**src/rtl/alu_share_pkg.sv**
```systemverilog
// Shared types and constants for the two-requester ALU sharing controller.
package alu_share_pkg;

    typedef enum logic [1:0] {
        IDLE,
        EXEC,
        RESP
    } state_t;

    localparam logic [3:0] NOP_OP = 4'hF;

    localparam logic [3:0] ADD    = 4'd0;
    localparam logic [3:0] SUB    = 4'd1;
    localparam logic [3:0] XOR    = 4'd2;
    localparam logic [3:0] RED    = 4'd3;
    localparam logic [3:0] SLL    = 4'd4;
    localparam logic [3:0] SRA    = 4'd5;
    localparam logic [3:0] ROR    = 4'd6;
    localparam logic [3:0] PADDSB = 4'd7;
    localparam logic [3:0] LW     = 4'd8;
    localparam logic [3:0] SW     = 4'd9;
    localparam logic [3:0] LLB    = 4'd10;
    localparam logic [3:0] LHB    = 4'd11;

    localparam int FLAG_Z = 2;
    localparam int FLAG_N = 1;
    localparam int FLAG_V = 0;

endpackage

```
**src/rtl/rr_arb2.sv**
```systemverilog
// Two-way round-robin arbiter, purely combinational; the requester that did not
// win last time takes contention. No grant while enable is low.
module rr_arb2 (
    input  logic [1:0] valid,
    input  logic       last_grant,
    input  logic       enable,
    output logic [1:0] grant
);

    always_comb begin
        grant = 2'b00;
        if (enable) begin
            if (&valid) begin
                grant = last_grant ? 2'b01 : 2'b10;
            end else begin
                grant = valid;
            end
        end
    end

endmodule

```
**src/rtl/alu_share_ctrl.sv**
```systemverilog
// Shares one ALU between two requesters: accept -> 1 EXEC cycle -> response held
// until the owner's rsp_ready; no new accept while a response is outstanding.
module alu_share_ctrl #(
    parameter int          DW     = 16,
    parameter logic [3:0]  NOP_OP = 4'hF
) (
    input  logic            clk,
    input  logic            rst,
    input  logic [1:0]      req_valid,
    output logic [1:0]      req_ready,
    input  logic [7:0]      req_op,
    input  logic [2*DW-1:0] req_a,
    input  logic [2*DW-1:0] req_b,
    output logic [1:0]      rsp_valid,
    input  logic [1:0]      rsp_ready,
    output logic [DW-1:0]   rsp_data,
    output logic [2:0]      rsp_flags,
    output logic [3:0]      alu_op,
    output logic [DW-1:0]   alu_in1,
    output logic [DW-1:0]   alu_in2,
    input  logic [DW-1:0]   alu_out,
    input  logic [2:0]      alu_flags
);

    import alu_share_pkg::*;

    state_t          state;
    logic            owner;
    logic            last_grant;
    logic [DW-1:0]   a_q;
    logic [DW-1:0]   b_q;
    logic [1:0]      grant;
    logic            arb_en;
    logic            win;
    logic [3:0]      sel_op;
    logic [DW-1:0]   sel_a;
    logic [DW-1:0]   sel_b;

    // rst gates the arbiter so req_ready is low for the whole reset pulse
    assign arb_en = (state == IDLE) && rst;

    rr_arb2 u_arb (
        .valid      (req_valid),
        .last_grant (last_grant),
        .enable     (arb_en),
        .grant      (grant)
    );

    assign req_ready = grant;
    assign win       = grant[1];
    assign alu_in1   = a_q;
    assign alu_in2   = b_q;

    // The ALU flag register has already taken the EXEC result by the time we are in RESP
    assign rsp_flags = (state == RESP) ? alu_flags : 3'b000;

    always_comb begin
        sel_op = win ? req_op[7:4]      : req_op[3:0];
        sel_a  = win ? req_a[2*DW-1:DW] : req_a[DW-1:0];
        sel_b  = win ? req_b[2*DW-1:DW] : req_b[DW-1:0];
    end

    always_ff @(posedge clk or negedge rst) begin
        if (!rst) begin
            state      <= IDLE;
            owner      <= 1'b0;
            last_grant <= 1'b1;
            a_q        <= '0;
            b_q        <= '0;
            alu_op     <= NOP_OP;
            rsp_valid  <= 2'b00;
            rsp_data   <= '0;
        end else begin
            case (state)
                IDLE: begin
                    if (|grant) begin
                        a_q        <= sel_a;
                        b_q        <= sel_b;
                        alu_op     <= sel_op;
                        owner      <= win;
                        last_grant <= win;
                        state      <= EXEC;
                    end
                end
                EXEC: begin
                    rsp_data  <= alu_out;
                    alu_op    <= NOP_OP;
                    rsp_valid <= owner ? 2'b10 : 2'b01;
                    state     <= RESP;
                end
                RESP: begin
                    if (rsp_ready[owner]) begin
                        rsp_valid <= 2'b00;
                        state     <= IDLE;
                    end
                end
                default: begin
                    alu_op    <= NOP_OP;
                    rsp_valid <= 2'b00;
                    state     <= IDLE;
                end
            endcase
        end
    end

endmodule

```
**config.mk**
```make
export PLATFORM = asap7
export DESIGN_NAME = alu_share_ctrl
export DESIGN_NICKNAME = d
export VERILOG_FILES = /design/src/rtl/alu_share_pkg.sv /design/src/rtl/rr_arb2.sv /design/src/rtl/alu_share_ctrl.sv
export SDC_FILE = /design/constraint.sdc
export NUM_CORES = 1
export LEC_CHECK = 0
export BUFFER_PORTS_ARGS = -buffer_cell BUFx2_ASAP7_75t_R
export CAP_MARGIN = 15
export CORE_ASPECT_RATIO = 1.2
export CORE_MARGIN = 1
export CORE_UTILIZATION = 53
export CORNER = BC
export DETAILED_ROUTE_END_ITERATION = 10
export PLACE_DENSITY = 0.87
export SYNTH_ARGS = -nofsm -noshare
export SYNTH_HDL_FRONTEND = slang
export SYNTH_SLANG_ARGS = --single-unit
```
**constraint.sdc**
```tcl
# times in ps, capacitances in fF
create_clock -name clk -period 530 [get_ports clk]
set_input_delay 106 -clock clk [delete_from_list [all_inputs] [get_ports clk]]
set_output_delay 106 -clock clk [all_outputs]
set_load 2 [all_outputs]
```
==> flow_summary.ini, run 1 <==
[cells_and_area]
postLayoutCellArea_um2 = 60.8
utilization = 0.727
drive_gt1_frac = 0.385
areaGrowthSynthToFinish_pct = 34.0
fin_nets = 647
diodes = 0
nFillCells = 470

[worst_hold_path]
hp-class = register to register
hold_path_end = alu_op[2]$_DFFE_PN1P_
min_from = alu_op[2]$_DFFE_PN1P_
whs_path_depth = 1

[floorplan]
fp.dieW_um = 10.4
start_util = 0.543
coreArea_um2 = 83.6
row_count = 37
io_pins = 156
die_h_um = 12.1
dieArea_um2 = 127

[pwr]
max-vdd-ir-drop_uv = 3300
p_per_area_nw_per_um2 = 14100
total_power_mw = 0.857
leakagePower_nw = 26.4

[logic_synthesis]
async_reset_ff_frac = 1.00
yosysTopAreaCellShare = 0.484
yosys_warnings = 1
synth_compound_area_frac = 0.247
synthAdderAreaFrac = 0
synthXorXnorAreaFrac = 0
synth_area_per_cell_um2 = 0.132
yosysMostFrequentCell = INVx1
ys_types = 21
ys_seq_elements = 58
synth_comb_area_leader = compound AO/OA/AOI/OAI gates
syn_area_um2 = 45.4
yosys.area.top_type = DFFASRHQNx1
ys.flop_type = DFFASRHQNx1
synth_simple_gate_area_frac = 0.134
synthTopCellsByArea = DFFASRHQNx1, NOR2x1, OA22x2
synthTopCellsByCount = INVx1, DFFASRHQNx1, NOR2x1
netlist_instances = 344
synth_seq_area_share = 0.484

[worst_setup_path]
cp_cell_sequence = BUFx2, BUFx3, OA211x2, NAND2x2, INVx2, OA22x2
crit_required_ps = 568
worstSetupPathType = input pin to register
r2r_start = state[0]$_DFFE_PN0P_
startpoint = rst
r2r_cells = 5
r2r-end = alu_in2[8]$_DFFE_PN0P_
worstPathArrival_ps = 407
crit_path_start_kind = input pin
r2r_setup_slack_ps = 250
max_stage_delay_ps = 64
cpMaxStageDelayCell = OA211x2
crit_fanout = 60
critPathCaptureType = register

[timing]
rsz0062_at_grt = false
slew_violations = 0
setup-violations-final = 0
max_freq_mhz = 2710
finalHoldViolCount = 0
clock_skew_ps = 2.77
fin_setup_tns_ps = 0
min_period_over_period = 0.696
worstMarginPinSlew_ps = 150
timing.slew.headroom = 0.531
min_period_ps = 369

[cts]
cts_tree = done
clk_path_buf_depth = 2
clock_sinks = 58
numCtsBuffers = 9
clk_pin_slew_ps = 19
hold_buffers = 0
cts_setup_buffers = 0
cts_resized = 0
cts_root_buf = BUFx2
htreeDepth = 3
clock_latency_ps = 43

[placement]
port_buffers = 155
place.gp.congestion = 0.557
dpl.hpwl_um = 802
placed_cell_area_um2 = 59.7

[routing]
avgViaCountPerCell = 5.82
vias = 3651
wl_um = 996
ant_nets = 0
m2Wirelength_um = 307
first_pass_iters = 4
wl_m4_um = 161
drc = 0
wl_per_cell_um = 1.59
m3_length_um = 446
drtIter0Drc = 63

[global_routing]
grt_pass1_vias = 3710
grt_usage = 0.0998
grt_max_degree = 61
overflow = 0
grt_pass1_wl_mm = 1.64

[run]
max_cap_violations = 0

[outcome]
outcome = completed
## cell families after synthesis
logic type	Yosys count
other	1
AND/OR/NAND/NOR	69
AO/OA/AOI/OAI	100
flip-flops	58
buffers and inverters	116
## where the power goes
part           internal, mW  switching [mW]
sequential            0.286          0.0473
combinational         0.214           0.216
clock                0.0403          0.0533
total                 0.540           0.317
## sequential cells by signal, summed over array words and instances, names as in the netlist
register / cells
alu_in1: 16
owner: 1
alu_op: 4
state: 2
last_grant: 1
alu_in2: 16
rsp_data: 16
rsp_valid: 2
## per-stage QoR
step	std cells	hold slack [ps]	worst slack (ps)
after CTS	627	38.3	185
after global routing	627	39.8	160
after floorplan	401	36.9	246
after global placement	613	38.0	146
final	627	38.2	161
after detailed placement	613	38.3	144
## worst max-delay path by stage
stage | end | cells after the start | slack [ps]
CTS | req_ready[1] | 3 | 185
global placement | alu_in1[5]$_DFFE_PN0P_ | 6 | 146
detailed placement | alu_in1[5]$_DFFE_PN0P_ | 6 | 144
finish | alu_in2[14]$_DFFE_PN0P_ | 6 | 161
floorplan | req_ready[1] | 4 | 246
global route | alu_in1[5]$_DFFE_PN0P_ | 6 | 160
## critical path, delay by kind of cell
kind | cells | cell delay (ps)
simple gates | 1 | 39
compound gates | 2 | 99
buf+inv | 3 | 117
## layout by cell type, fill, tap and decap left out
cell,netlist,routed
AO32x1,1,1
INVx1,96,96
AND3x1,6,6
TIEHIx1,1,58
BUFx3,3,2
INVx2,1,1
DFFASRHQNx1,58,58
AO221x1,4,4
BUFx2,10,168
BUFx8,0,1
OA211x2,3,3
AO21x1,52,52
NAND2x2,1,1
AND2x2,3,3
NOR2x1,54,54
OR2x2,2,2
OA22x2,32,32
NAND2x1,2,2
OAI21x1,8,8
OR3x1,1,1
## area by class of cell
class / instances / area, um^2 / area share
repair buffers: 157 / 11.5 / 0.189
tie cells: 58 / 2.54 / 0.0417
well taps: 74 / 2.16 / 0.0355
clock buffers: 14 / 1.12 / 0.0185
flip-flops and latches: 58 / 22.0 / 0.361
inverters: 97 / 4.26 / 0.0700
multi-input cells: 169 / 17.3 / 0.284
## metal layers
| layer | vias up | global-route usage | share of wire |
|---|---|---|---|
| M7 | - | 0 | 0 |
| M6 | 0 | 0 | 0 |
| M5 | 0 | 0.0588 | 0.080 |
| M4 | 79 | 0.0602 | 0.16 |
| M3 | 286 | 0.186 | 0.45 |
| M2 | 1864 | 0.193 | 0.31 |
| M1 | 1422 | - | - |
(Power assumes the default switching activity.)
==> run 2, diff against run 1 <==
CORE_UTILIZATION = 49   (was 53)
PLACE_DENSITY = 0.82   (was 0.87)
clock period = 380 ps   (was 530 ps; I/O delays follow)
==> run 2 against run 1 <==
Net effect:
- via count decreased by 1.3%
- final cell count increased by 0.48%
- utilization decreased by 4.8 points
- power increased by 40%
- count of clock-buffer cells in the layout unchanged
- combinational power increased by 40%
- non-clock buffer count increased by 1
- register-to-register slack got worse by 150 ps
- design area increased by 0.24%
==> flow_summary.ini, run 2 (synthesis results as in run 1) <==
[outcome]
outcome = completed

[timing]
worstMarginPinSlew_ps = 221
timing.slew.headroom = 0.309
setup-violations-final = 0
finalHoldViolCount = 0
setup_slack_ps = 97.4
clock_skew_ps = 2.84
hold_slack_ps = 38.5
min_period_over_period = 0.744
min_period_ps = 283
max_freq_mhz = 3540
fin_setup_tns_ps = 0
slew_violations = 0
rsz0062_at_grt = false

[pwr]
total_power_mw = 1.20
p_comb_frac = 0.503
clkPwrFrac = 0.109
seqPwrFrac = 0.388
power_switching_mw = 0.440
p_per_area_nw_per_um2 = 19600
max-vdd-ir-drop_uv = 4560
leakagePower_nw = 26.5
power.internal_mw = 0.756
swShare = 0.368

[routing]
drtIter0Drc = 86
m2Wirelength_um = 313
wl_m4_um = 159
wl_per_cell_um = 1.60
first_pass_iters = 4
drc = 0
ant_nets = 0
wl_mm = 1.01
avgViaCountPerCell = 5.72
m3_length_um = 461
vias = 3604

[worst_setup_path]
startpoint = state[0]$_DFFE_PN0P_
r2r_start = state[0]$_DFFE_PN0P_
crit_path_start_kind = register
worstSetupPathType = register to register
r2r_cells = 5
worstPathArrival_ps = 312
critPathCaptureType = register
crit_fanout = 69
crit_required_ps = 410

[cells_and_area]
final_cell_mix = BUFx2, INVx1, DFFASRHQNx1, TIEHIx1, NOR2x1
areaGrowthSynthToFinish_pct = 34.3
final_common_cell = BUFx2
nFillCells = 498
multiInputGateArea_um2 = 17.3
drive_gt1_frac = 0.386
ff_latch_area_um2 = 22.0
final_cells = 630
diodes = 0
fin_nets = 648

[worst_hold_path]
hp-class = register to register
min_from = alu_op[1]$_DFFE_PN1P_
whs_path_depth = 1

[floorplan]
start_util = 0.506
die_h_um = 12.5
coreArea_um2 = 89.8
row_count = 38
dieArea_um2 = 135
io_pins = 156
fp.dieW_um = 10.8

[cts]
numCtsBuffers = 9
cts_root_buf = BUFx2
clock_sinks = 58
hold_buffers = 0
cts_resized = 0
htreeDepth = 3
cts_setup_buffers = 0
clk_path_buf_depth = 2
cts_tree = done
clock_latency_ps = 43
clk_pin_slew_ps = 19

[global_routing]
grt_max_degree = 70
grt_pass1_vias = 3631
grt_usage = 0.0925
grt_pass1_wl_mm = 1.61
overflow = 0

[placement]
dpl.hpwl_um = 795
place.gp.congestion = 0.549
dp.cells = 616
place_ws_ps = 107
port_buffers = 155

[run]
max_cap_violations = 0
-- run 2: worst max-delay path: stages, from the launching register on --
cell	delay, ps
DFFASRHQNx1	75
AND3x1	30
OA211x2	22
BUFx3	40
AO21x1	29
OA22x2	16
-- run 2: area by class of cell --
| cell class | count | area share |
|---|---|---|
| tie cells | 58 | 0.0416 |
| multi-input cells | 169 | 0.284 |
| flip-flops and latches | 58 | 0.361 |
| inverters | 97 | 0.0698 |
| well taps | 76 | 0.0363 |
| repair buffers | 158 | 0.190 |
| clock buffers | 14 | 0.0184 |
-- run 2: final timing paths --
kind,endpoint,slack [ps]
max in group asynchronous,last_grant$_DFFE_PN1P_,285
worst min-delay path,alu_op[1]$_DFFE_PN1P_,38
min in group asynchronous,rsp_valid[0]$_DFFE_PN0P_,50
worst min register to register,alu_op[1]$_DFFE_PN1P_,38
worst max register to register,alu_in1[14]$_DFFE_PN0P_,97
worst max-delay path,alu_in1[14]$_DFFE_PN0P_,97
-- run 2: per-stage QoR --
stage,instance area (um^2),utilization
final,61.0,0.679
after global routing,61.0,0.679
after global placement,59.9,0.667
after CTS,61.0,0.679
after floorplan,47.9,-
after detailed placement,59.9,0.667
-- run 2: power by group through the flow --
| stage | Clock, mW | Combinational [mW] | Sequential (mW) |
|---|---|---|---|
| CTS | 0.132 | 0.604 | 0.465 |
| detailed placement | 0 | 0.602 | 0.472 |
| global placement | 0 | 0.594 | 0.469 |
| global route | 0.140 | 0.631 | 0.471 |
| floorplan | 0 | 0.435 | 0.462 |
| finish | 0.131 | 0.601 | 0.464 |
-- run 2: layer usage --
layer / GRT usage / vias up / part of all wire
M1: - / 1424 / -
M2: 0.188 / 1826 / 0.31
M3: 0.171 / 272 / 0.46
M4: 0.0528 / 82 / 0.16
M5: 0.0497 / 0 / 0.072
M6: 0 / 0 / 0
M7: 0 / - / 0
